[src/rtl/i2c_target_expander.sv]
// I2C target emulating a PCF8574-style 8-bit port expander: writes land on port_out,
// reads return port_in. Open-drain sda via sda_oe; scl is never stretched.
module i2c_target_expander #(
    parameter logic [6:0]  DEV_ADDR    = 7'h27,
    parameter int unsigned SYNC_STAGES = 2
) (
    input  logic       clk,
    input  logic       reset,
    input  logic       scl,
    input  logic       sda_in,
    output logic       sda_oe,
    input  logic [7:0] port_in,
    output logic [7:0] port_out,
    output logic       rx_valid,
    output logic [7:0] rx_data,
    output logic       addressed,
    output logic       start_det,
    output logic       stop_det
);

    typedef enum logic [2:0] {
        StIdle,
        StAddr,
        StAddrAck,
        StWrite,
        StWriteAck,
        StRead,
        StReadAck,
        StIgnore
    } state_e;

    // Synchronisers reset to 1 so an idle bus produces no spurious edges.
    logic [SYNC_STAGES-1:0] scl_sync, sda_sync;
    logic                   scl_prev, sda_prev;
    logic                   scl_s, sda_s;

    always_ff @(posedge clk or negedge reset) begin
        if (!reset) begin
            scl_sync <= '1;
            sda_sync <= '1;
            scl_prev <= 1'b1;
            sda_prev <= 1'b1;
        end else begin
            scl_sync <= {scl_sync[SYNC_STAGES-2:0], scl};
            sda_sync <= {sda_sync[SYNC_STAGES-2:0], sda_in};
            scl_prev <= scl_s;
            sda_prev <= sda_s;
        end
    end

    assign scl_s = scl_sync[SYNC_STAGES-1];
    assign sda_s = sda_sync[SYNC_STAGES-1];

    logic scl_rise, scl_fall, start_c, stop_c;

    assign scl_rise = scl_s & ~scl_prev;
    assign scl_fall = ~scl_s & scl_prev;
    // Requiring scl high on both samples keeps a simultaneous scl/sda change from
    // being taken as a bus condition.
    assign start_c  = scl_s & scl_prev & sda_prev & ~sda_s;
    assign stop_c   = scl_s & scl_prev & ~sda_prev & sda_s;

    state_e     state_q, state_d;
    logic [3:0] bit_cnt_q, bit_cnt_d;
    logic [7:0] shift_q, shift_d;
    logic [7:0] tx_q, tx_d;
    logic       phase_q, phase_d;
    logic       rw_q, rw_d;
    logic       sda_oe_q, sda_oe_d;
    logic [7:0] port_out_q, port_out_d;
    logic [7:0] rx_data_q, rx_data_d;
    logic       rx_valid_q, rx_valid_d;
    logic       addressed_q, addressed_d;
    logic       start_det_q, start_det_d;
    logic       stop_det_q, stop_det_d;

    always_ff @(posedge clk or negedge reset) begin
        if (!reset) begin
            state_q     <= StIdle;
            bit_cnt_q   <= 4'd0;
            shift_q     <= 8'h00;
            tx_q        <= 8'h00;
            phase_q     <= 1'b0;
            rw_q        <= 1'b0;
            sda_oe_q    <= 1'b0;
            port_out_q  <= 8'hFF;
            rx_data_q   <= 8'h00;
            rx_valid_q  <= 1'b0;
            addressed_q <= 1'b0;
            start_det_q <= 1'b0;
            stop_det_q  <= 1'b0;
        end else begin
            state_q     <= state_d;
            bit_cnt_q   <= bit_cnt_d;
            shift_q     <= shift_d;
            tx_q        <= tx_d;
            phase_q     <= phase_d;
            rw_q        <= rw_d;
            sda_oe_q    <= sda_oe_d;
            port_out_q  <= port_out_d;
            rx_data_q   <= rx_data_d;
            rx_valid_q  <= rx_valid_d;
            addressed_q <= addressed_d;
            start_det_q <= start_det_d;
            stop_det_q  <= stop_det_d;
        end
    end

    // phase_q marks the second half of an ACK slot (ACK driven, or master ACK seen).
    always_comb begin
        state_d     = state_q;
        bit_cnt_d   = bit_cnt_q;
        shift_d     = shift_q;
        tx_d        = tx_q;
        phase_d     = phase_q;
        rw_d        = rw_q;
        sda_oe_d    = sda_oe_q;
        port_out_d  = port_out_q;
        rx_data_d   = rx_data_q;
        rx_valid_d  = 1'b0;
        addressed_d = addressed_q;
        start_det_d = 1'b0;
        stop_det_d  = 1'b0;

        if (start_c) begin
            state_d     = StAddr;
            bit_cnt_d   = 4'd0;
            phase_d     = 1'b0;
            sda_oe_d    = 1'b0;
            addressed_d = 1'b0;
            start_det_d = 1'b1;
        end else if (stop_c) begin
            state_d     = StIdle;
            bit_cnt_d   = 4'd0;
            phase_d     = 1'b0;
            sda_oe_d    = 1'b0;
            addressed_d = 1'b0;
            stop_det_d  = 1'b1;
        end else begin
            unique case (state_q)
                StIdle: begin
                    sda_oe_d = 1'b0;
                end
                StAddr: begin
                    if (scl_rise) begin
                        shift_d   = {shift_q[6:0], sda_s};
                        bit_cnt_d = bit_cnt_q + 4'd1;
                        if (bit_cnt_q == 4'd7) begin
                            bit_cnt_d = 4'd0;
                            rw_d      = sda_s;
                            phase_d   = 1'b0;
                            // Address 0 is the general call and is never acknowledged.
                            if (shift_q[6:0] == DEV_ADDR && DEV_ADDR != 7'd0) begin
                                state_d = StAddrAck;
                            end else begin
                                state_d = StIgnore;
                            end
                        end
                    end
                end
                StAddrAck: begin
                    if (scl_fall) begin
                        if (!phase_q) begin
                            sda_oe_d    = 1'b1;
                            addressed_d = 1'b1;
                            phase_d     = 1'b1;
                        end else begin
                            phase_d   = 1'b0;
                            bit_cnt_d = 4'd0;
                            if (rw_q) begin
                                state_d   = StRead;
                                tx_d      = port_in;
                                sda_oe_d  = ~port_in[7];
                                bit_cnt_d = 4'd1;
                            end else begin
                                state_d  = StWrite;
                                sda_oe_d = 1'b0;
                            end
                        end
                    end
                end
                StWrite: begin
                    if (scl_rise) begin
                        shift_d   = {shift_q[6:0], sda_s};
                        bit_cnt_d = bit_cnt_q + 4'd1;
                        if (bit_cnt_q == 4'd7) begin
                            port_out_d = {shift_q[6:0], sda_s};
                            rx_data_d  = {shift_q[6:0], sda_s};
                            rx_valid_d = 1'b1;
                            bit_cnt_d  = 4'd0;
                            phase_d    = 1'b0;
                            state_d    = StWriteAck;
                        end
                    end
                end
                StWriteAck: begin
                    if (scl_fall) begin
                        if (!phase_q) begin
                            sda_oe_d = 1'b1;
                            phase_d  = 1'b1;
                        end else begin
                            sda_oe_d = 1'b0;
                            phase_d  = 1'b0;
                            state_d  = StWrite;
                        end
                    end
                end
                StRead: begin
                    // tx_q[7] is the bit on the bus; bit_cnt_q counts bits presented.
                    if (scl_fall) begin
                        if (bit_cnt_q == 4'd8) begin
                            sda_oe_d  = 1'b0;
                            bit_cnt_d = 4'd0;
                            phase_d   = 1'b0;
                            state_d   = StReadAck;
                        end else begin
                            sda_oe_d  = ~tx_q[6];
                            tx_d      = {tx_q[6:0], 1'b0};
                            bit_cnt_d = bit_cnt_q + 4'd1;
                        end
                    end
                end
                StReadAck: begin
                    if (!phase_q && scl_rise) begin
                        if (sda_s) begin
                            addressed_d = 1'b0;
                            state_d     = StIgnore;
                        end else begin
                            phase_d = 1'b1;
                        end
                    end else if (phase_q && scl_fall) begin
                        tx_d      = port_in;
                        sda_oe_d  = ~port_in[7];
                        bit_cnt_d = 4'd1;
                        phase_d   = 1'b0;
                        state_d   = StRead;
                    end
                end
                StIgnore: begin
                    sda_oe_d = 1'b0;
                end
                default: begin
                    state_d  = StIdle;
                    sda_oe_d = 1'b0;
                end
            endcase
        end
    end

    assign sda_oe    = sda_oe_q;
    assign port_out  = port_out_q;
    assign rx_valid  = rx_valid_q;
    assign rx_data   = rx_data_q;
    assign addressed = addressed_q;
    assign start_det = start_det_q;
    assign stop_det  = stop_det_q;

endmodule

[config.mk]
export PLATFORM = ihp-sg13g2
export DESIGN_NAME = i2c_target_expander
export DESIGN_NICKNAME = d
export VERILOG_FILES = /design/src/rtl/i2c_target_expander.sv
export SDC_FILE = /design/constraint.sdc
export NUM_CORES = 1
export LEC_CHECK = 0
export ABC_AREA = 1
export BUFFER_PORTS_ARGS = -buffer_cell sg13g2_buf_2
export CAP_MARGIN = 10
export CORE_ASPECT_RATIO = 1.5
export CORE_MARGIN = 35
export CORE_UTILIZATION = 52
export CTS_CLUSTER_DIAMETER = 40
export CTS_CLUSTER_SIZE = 4
export DETAILED_ROUTE_END_ITERATION = 10
export GPL_TIMING_DRIVEN = 0
export PLACE_DENSITY_LB_ADDON = 0.08
export REMOVE_ABC_BUFFERS = 1
export SKIP_CTS_REPAIR_TIMING = 1
export SLEW_MARGIN = 10
export SYNTH_ARGS = -nofsm -noshare
export SYNTH_HDL_FRONTEND = slang
export SYNTH_SLANG_ARGS = --single-unit
[constraint.sdc]
create_clock -name clk -period 1 [get_ports clk]
set_input_delay 0.2 -clock clk [delete_from_list [all_inputs] [get_ports clk]]
set_output_delay 0.2 -clock clk [all_outputs]
set_load 0.02 [all_outputs]
======== Word level (Yosys, flattened, before mapping) ========
Cells that the tools add are included.
storage, ports and cells
  input bits .............................. 12
  output and inout bits ................... 21
  logic and storage cells ................. 168
  register bits after elaboration ......... 50
operators by class
  reductions and logical operators ........ 22
  bitwise gates (word level) .............. 15
  eq/ne operators ......................... 38
  add/sub/neg operators ................... 1
  multiplexer cells ....................... 75
operators with widths
  operator            number
  $ne 4x4->1 const B  15
  $mux 3              17
  $mux 7              7
  $mux 4              10
  $mux 1              35
  $pmux 7 s3          1
  $pmux 3 s6          1
  $pmux 4 s4          1
  $ne 5x5->1 const B  3
  $reduce_and 5->1    3
  $ne 2x2->1 const B  7
  $reduce_and 13->1   1
  $eq 3x3->1 const B  4
  $ne 4x1->1 const B  3
  $reduce_bool 6->1   2
  $reduce_and 10->1   1
  $not 1->1           8
  $reduce_and 8->1    1
  $reduce_bool 8->1   1
  $and 1x1->1         7
  $eq 7x6->1 const B  1
  $reduce_and 7->1    1
  $reduce_bool 7->1   1
  $eq 3x2->1 const B  2
  other kinds (15)    18

======== Depth between registers and ports, before layout ========
Gate-level depths: netlist of the first run.
  word-level depth ........................ 8
  mapped depth ............................ 11
  depth with buffers taken out ............ 11

======== Least setup slack after synthesis of the first run ========
OpenSTA, ideal clock, no wires.
  path kind ............................... register -> register
  start point ............................. register state_q[1]
  end point ............................... register tx_q[1]
  library setup time ...................... 126 ps
  cell stages (with the launch flop) ...... 10
  path slack .............................. -21 ps
  buffers on the path ..................... 1
  arrival time ............................ 895 ps
  data required time ...................... 874 ps
  period minus slack after synthesis ...... 1021 ps
  path through ............................ dfrbpq_1 inv_4 nand2_2 nor2_2 nand2_2 a21oi_2 and2_2 buf_8 nand2_1 o21ai_1
between the ends
  word-level cells in the longest chain between the ends .. 3
  elaborated cells on any way between the ends .. 13
  classes of those cells .................. eq/ne: 10; mux: 1; reduce/logical: 2
RTL lines
  what                                                              line  source
  start: declaration                                                63    state_e state_q, state_d;
  start signal: assignment                                          79    state_q <= StIdle;
  start signal: assignment                                          93    state_q <= state_d;
  $eq 3x3->1 or $eq 3x2->1 (tied branches)                          140   unique case (state_q)
  $ne 2x2->1 (no source line) or $reduce_bool 3->1 (tied branches)  n/a
  $reduce_and 10->1 (no source line)                                n/a
  end signal: assignment                                            96    tx_q <= tx_d;
  end: declaration                                                  66    logic [7:0] tx_q, tx_d;
Several ways; a longest one is shown, not always the timed one.
A chain may end at the register's enable or synchronous reset.

======== Worst setup path after layout of the first run ========
  start point ............................. register state_q[1]
  end point ............................... register state_q[2]
between the ends
  word-level cells in the longest chain between the ends .. 4
  elaborated cells on any way between the ends .. 23
  classes of those cells .................. eq/ne: 18; mux: 3; reduce/logical: 2
RTL lines
  what                                line  source
  $eq 3x3->1 (tied with other cells)  140
  $pmux 3 s6                          140
  $mux 3                              132   end else if (stop_c) begin
  $mux 3                              125   if (start_c) begin
Several ways; a longest one is shown, not always the timed one.

==> flow_metrics.py, run 1 <==
metrics = {
    "drt": {
        "drt_first_iter_violations": 103,
        "antenna_violating_nets_left": 0,
        "wire_per_inst_um": 22.6,
        "detail_routed_via_count_per_cell": 5.59,
        "dr_total_vias": 2265,
        "drc": 0,
        "drt_pass1_iterations": 4,
        "drt-total-wl_um": 9140,
    },
    "cells_and_area": {
        "syn_to_final_growth_pct": 25.2,
        "drive_gt1_share_pct": 32.1,
        "post_layout_nonfiller_instances": 405,
        "antenna-diode-count": 0,
        "layout.core_utilization_pct": 68.5,
        "nets": 413,
    },
    "logic_synthesis": {
        "ys_types": 26,
        "mappedNetlistArea_um2": 4570,
        "synth_sequential_area_ratio_pct": 53.6,
        "synthesis.area_per_instance_um2": 14.8,
        "synth_register_bits": 50,
        "synth.yosys.warnings": 1,
        "synth_ff_type": "dfrbpq_1",
        "syn_inst": 309,
    },
    "hold_path": {
        "min_path_cells": 2,
        "hold_path.startpoint": "sda_in",
        "worstHoldEndpoint": "sda_sync[0]",
        "hold_path.class": "in -> reg",
    },
    "critical_path": {
        "critPathRequiredTime_ps": 1110,
        "setup.reg_to_reg.worst_slack_ps": -180,
        "startpoint_types": "register",
        "timing.reg2reg.worst_path_depth": 9,
        "regToRegEndpoint": "state_q[2]",
        "setup.worst_path.end_class": "register",
        "criticalPathCategory": "reg -> reg",
        "timing.critical_path.arrival_ps": 1300,
        "timing.critical_path.fanout_max": 6,
        "critical-path-top-cell-by-count": "nand2_1",
        "max_stage_delay_ps": 240,
        "timing.rr.start": "state_q[1]",
        "crit_path_top_delay_cell": "dfrbpq_2",
        "worstPathCellList": "inv_4 > nand2_2 > nor2_2 > buf_2 > nor3_1 > nand2_1 > a21oi_1 > nand3_1 > nand2_1",
    },
    "global_route": {
        "wire_length_of_the_first_global_routing_pass_um": 12800,
        "grt_util_all_layers_pct": 4.20,
        "globalRoute.totalOverflow": 0,
        "grt_antenna_before_repair": 0,
        "grt_max_degree": 9,
        "grt_pass1_vias": 2090,
    },
    "floorplan": {
        "boundaryPins": 33,
        "initial_core_util_pct": 54.7,
        "die_ar_um2": 27100,
        "nWellTaps": 0,
        "row_count": 29,
        "floorplan.die.width_um": 147,
        "die_y_um": 185,
        "core_region_area_um2": 8370,
    },
    "sta": {
        "setup_viol": 31,
        "final.setup.tns_ps": -3800,
        "layout_setup_ws_ps": -184,
        "max_slew_margin_pct": 91.0,
        "final_hold_viol_count": 0,
        "fin_crit_sh_pct": 118,
        "fin_skew_ps": 9.17,
        "fanout_violations": 0,
        "timing.final.max_slew_violations": 0,
        "finalCriticalPeriod_ps": 1180,
        "rsz0062_at_grt": "true",
        "tightest_slew_ps": 227,
        "max_clock_freq_mhz": 845,
    },
    "pwr": {
        "p_comb_share_pct": 35.5,
        "power.switching_mw": 2.08,
        "cellPowerDensity_nw_per_um2": 1200,
        "seq_power_share_pct": 53.0,
        "internal_power_mw": 4.77,
        "vdd.ir_drop.worst_v": 0.0182,
        "power.clock.fraction_pct": 11.5,
        "power.share.switching_pct": 30.4,
        "power_leakage_nw": 201,
    },
    "clock_tree": {
        "cts_max_path_buffers": 2,
        "cts_num_sinks": 50,
        "tritoncts_clock_tree": "built",
        "path_clk_slew_ps": 50,
        "cts_buffers": 9,
        "clock_latency_ps": 230,
        "ctsRootBufferMaster": "buf_4",
        "htree_levels": 3,
    },
    "run_status": {
        "failed_checks": "setup timing",
        "outcome": "finished, violations left",
    },
    "flow_run": {
        "max_cap_violations": 0,
    },
    "placement": {
        "dpl.cell_count": 354,
        "globalplace.congestion": 0.470,
        "dp_hpwl_um": 6540,
        "buffers_on_ports": 32,
    },
}
-- sequential cells by signal, summed over array words and instances (netlist names) --
signal	count
bit_cnt_q	4
sda_sync	2
stop_det	1
port_out	8
state_q	3
rx_valid	1
sda_oe	1
shift_q	7
scl_sync	2
addressed	1
start_det	1
phase_q	1
tx_q	7
rx_data	8
rw_q	1
sda_prev	1
scl_prev	1
-- worst max-delay path: cells and delay by family, from the launching register on --
kind	cells	cell delay [ps]
buffers and inverters	2	150
AOI/OAI and AO/OA	1	100
and+or+nand+nor	6	570
DFF	1	240
-- routing by layer --
layer | up-vias | track usage [%] | part of all wire [%] | routed length [µm]
Metal2 | 996 | 11.7 | 59 | 5400
Metal3 | 58 | 5.79 | 37 | 3340
Metal4 | 0 | 0 | 4.4 | 398
Metal1 | 1211 | - | - | -
Metal5 | - | 0 | 0 | 0
-- cell usage in the layout, fill, tap and decap left out, drive strengths merged --
master	Yosys	final
nor3	5	5
and2	1	1
mux2	3	3
a22oi	1	1
nand3	22	22
nand4	2	2
nor2b	8	8
nor2	42	42
o21ai	16	16
nand2	64	64
inv	52	58
a21oi	27	27
buf	5	95
nand2b	2	2
dfrbpq	50	50
a21o	9	9
-- final cells by class --
type                    count  area, µm²
clock inverters             6       32.7
flip-flops and latches     50       2460
clock buffers               9        131
inverters                  52        318
repair buffers             86        855
fillers                   417       2640
multi-input cells         202       1930
-- worst max path at each step --
stage,end,cells past startpoint,startpoint
finish,state_q[2],9,state_q[1]
detailed placement,tx_q[3],11,state_q[1]
floorplan,tx_q[1],8,state_q[1]
CTS,tx_q[3],11,state_q[1]
global placement,tx_q[6],8,state_q[1]
global route,state_q[2],9,state_q[1]
-- synth_stat cells, types with 2 or more instances --
library cell | instances | area (µm²)
dfrbpq_1 | 50 | 2450
buf_1 | 2 | 14.5
nor2b_1 | 5 | 45.4
a21o_1 | 9 | 114
nor2_1 | 39 | 283
nand4_1 | 2 | 21.8
nand3_1 | 22 | 200
nand2b_1 | 2 | 18.1
o21ai_1 | 16 | 145
nand2_1 | 58 | 421
nand2_2 | 6 | 65.3
inv_4 | 2 | 21.8
inv_2 | 3 | 21.8
nor3_1 | 4 | 36.3
a21oi_1 | 26 | 236
nor2b_2 | 3 | 38.1
mux2_1 | 3 | 54.4
inv_1 | 47 | 256
nor2_2 | 3 | 32.7
-- power by group through the flow --
| stage | registers, mW | clock network [mW] | logic, mW |
|---|---|---|---|
| 2_1_floorplan | 3.59 | 0 | 1.38 |
| 3_3_place_gp | 3.62 | 0 | 1.79 |
| 3_5_place_dp | 3.62 | 0 | 1.88 |
| 4_1_cts | 3.58 | 0.812 | 1.88 |
| 5_1_grt | 3.67 | 0.882 | 2.70 |
| 6_report | 3.63 | 0.787 | 2.43 |
-- through the flow --
step,hold WS (ps),power [mW],area [µm²],worst slack [ps]
2_1_floorplan,184,4.97,4510,-118
3_3_place_gp,184,5.40,4800,-341
3_5_place_dp,190,5.50,4930,-460
4_1_cts,63.8,6.28,5100,-487
5_1_grt,52.4,7.25,5730,-261
6_report,72.8,6.85,5730,-184
-- kinds of logic (layout without fill, tap and decap cells) --
family          Yosys count  after routing  share of synthesized area [%]
simple gates            146            146                           26.0
buf+inv                  57            153                           7.89
compound gates           53             53                           11.4
flops                    50             50                           53.6
mux                       3              3                           1.19
Power figures use the tool's default switching activity.
==> run 2, diff against run 1 <==
--- a/config.mk
+++ b/config.mk
@@ -6,7 +6,7 @@
 export NUM_CORES = 1
 export LEC_CHECK = 0
 export ABC_AREA = 1
-export BUFFER_PORTS_ARGS = -buffer_cell sg13g2_buf_2
+export BUFFER_PORTS_ARGS = -buffer_cell sg13g2_buf_4
 export CAP_MARGIN = 10
 export CORE_ASPECT_RATIO = 1.5
 export CORE_MARGIN = 35
==> run 2 against run 1 <==
Against the previous run:
- the run still ends with setup timing unresolved
- clock skew decreased by 1.1 ps
- die area unchanged
- critical endpoint is now tx_q[6]
- highest routed layer unchanged
- largest cell class unchanged
- sequential share of layout area shrank 2.6 points
==> flow_metrics.py, run 2 (synthesis gave the netlist of run 1 again) <==
metrics = {
    "global_route": {
        "grt_max_degree": 9,
        "grt.metal4_usage_pct": 0,
        "grt_util_metal3_pct": 6.10,
        "globalRoute.totalOverflow": 0,
        "grt_antenna_before_repair": 0,
        "metal2_layer_usage_reported_by_global_route_pct": 11.2,
        "grt_pass1_vias": 2089,
        "wire_length_of_the_first_global_routing_pass_um": 12800,
        "busiest_layer": "Metal2",
        "grt_util_all_layers_pct": 4.18,
    },
    "floorplan": {
        "initial_core_util_pct": 54.7,
        "boundaryPins": 33,
        "core_region_area_um2": 8370,
        "nWellTaps": 0,
        "floorplan.die.width_um": 147,
        "row_count": 29,
        "die_y_um": 185,
        "die_ar_um2": 27100,
    },
    "critical_path": {
        "critPathRequiredTime_ps": 1100,
        "timing.rr.start": "state_q[1]",
        "timing.reg2reg.worst_path_depth": 10,
        "setup.reg_to_reg.worst_slack_ps": -150,
        "timing.critical_path.fanout_max": 8,
        "timing.critical_path.arrival_ps": 1260,
        "regToRegEndpoint": "tx_q[6]",
        "startpoint_types": "register",
        "setup.worst_path.end_class": "register",
        "criticalPathCategory": "reg -> reg",
    },
    "cells_and_area": {
        "mostFrequentLayoutCells": "inv_1 (50), buf_1 (50), buf_4 (43), dfrbpq_1 (42), nand2_1 (37)",
        "finish.instance_area_um2": 6100,
        "fill_cells": 370,
        "nets": 428,
        "seqCellArea_um2": 2460,
        "antenna-diode-count": 0,
        "syn_to_final_growth_pct": 33.3,
        "multi_input_gate_area_in_the_final_layout_um2": 1950,
        "drive_gt1_share_pct": 33.1,
        "post_layout_nonfiller_instances": 420,
    },
    "clock_tree": {
        "cts_num_sinks": 50,
        "cts_max_path_buffers": 2,
        "tritoncts_clock_tree": "built",
        "ctsRootBufferMaster": "buf_4",
        "htree_levels": 3,
        "cts_buffers": 9,
        "path_clk_slew_ps": 50,
        "clock_latency_ps": 230,
    },
    "sta": {
        "final_hold_viol_count": 0,
        "fin_crit_sh_pct": 115,
        "rsz0062_at_grt": "true",
        "max_slew_margin_pct": 90.9,
        "max_clock_freq_mhz": 866,
        "finalCriticalPeriod_ps": 1150,
        "setup_viol": 34,
        "layout_setup_ws_ps": -154,
        "fanout_violations": 0,
        "timing.final.max_slew_violations": 0,
        "fin_skew_ps": 8.06,
        "final.hold.worst_slack_ps": 84.1,
        "tightest_slew_ps": 229,
    },
    "placement": {
        "buffers_on_ports": 32,
        "dpl-instance-area_um2": 5110,
        "dp_hpwl_um": 6580,
        "globalplace.congestion": 0.471,
        "dp_worst_setup_slack_ps": -436,
        "dpl.cell_count": 354,
    },
    "drt": {
        "drt_first_iter_violations": 148,
        "drc": 0,
        "dr_total_vias": 2322,
        "drt_pass1_iterations": 4,
        "detail_route.wirelength.metal2_um": 5420,
        "dr_wl_metal3_um": 3360,
        "route.metal4.wl_um": 441,
        "antenna_violating_nets_left": 0,
        "detail_routed_via_count_per_cell": 5.53,
        "wire_per_inst_um": 22.0,
        "drt-total-wl_um": 9220,
    },
    "pwr": {
        "total_power_mw": 7.04,
        "power_leakage_nw": 191,
        "cellPowerDensity_nw_per_um2": 1160,
        "vdd.ir_drop.worst_v": 0.0202,
    },
    "run_status": {
        "outcome": "finished, violations left",
        "failed_checks": "setup timing",
    },
    "hold_path": {
        "min_path_cells": 2,
        "hold_path.startpoint": "scl",
        "worstHoldEndpoint": "scl_sync[0]",
        "hold_path.class": "in -> reg",
    },
    "flow_run": {
        "max_cap_violations": 0,
    },
}
-- run 2: changes by cell type in the layout (fill, tap and decap cells not counted), sizes merged --
| cell | delta |
|---|---|
| buf | +15 |
-- run 2: per-stage QoR --
stage               TNS [ps]  utilization, %
global route           -6210            72.9
CTS                    -9510            63.0
global placement       -8610            59.5
finish                 -3490            72.9
detailed placement     -9830            61.0
floorplan              -1390               -
-- run 2: worst max-delay path by stage --
stage | startpoint | to | slack [ps]
after CTS | state_q[1] | tx_q[6] | -470
final | state_q[1] | tx_q[6] | -150
after floorplan | state_q[1] | tx_q[1] | -120
after global placement | state_q[1] | tx_q[6] | -350
after global routing | bit_cnt_q[0] | port_out[5] | -220
after detailed placement | state_q[1] | tx_q[5] | -440
-- run 2: final cells by class --
class / count / share of cell area [%]
multi-input combinational: 202 / 32.0
clock inverter: 6 / 0.536
inverter: 52 / 5.18
sequential: 50 / 40.4
clock buffer: 9 / 2.14
timing repair buffer: 101 / 19.8
-- run 2: routing by layer --
layer	share of wire (%)	vias up
Metal3	36	73
Metal1	-	1238
Metal4	4.8	0
Metal2	59	1011
Metal5	0	-
-- run 2: worst max-delay path, stage by stage, from the launching register on --
cell	delay, ps
dfrbpq_2	220
inv_4	40
nand2_2	50
nor2_2	110
buf_2	120
nand2_2	70
nand2_2	60
nor2b_2	50
and2_2	110
buf_8	90
o21ai_1	90
-- run 2: report_power, final --
group	total, mW	internal [mW]	switching (mW)
logic	2.64	1.17	1.48
clock network	0.779	0.350	0.429
registers	3.62	3.39	0.226
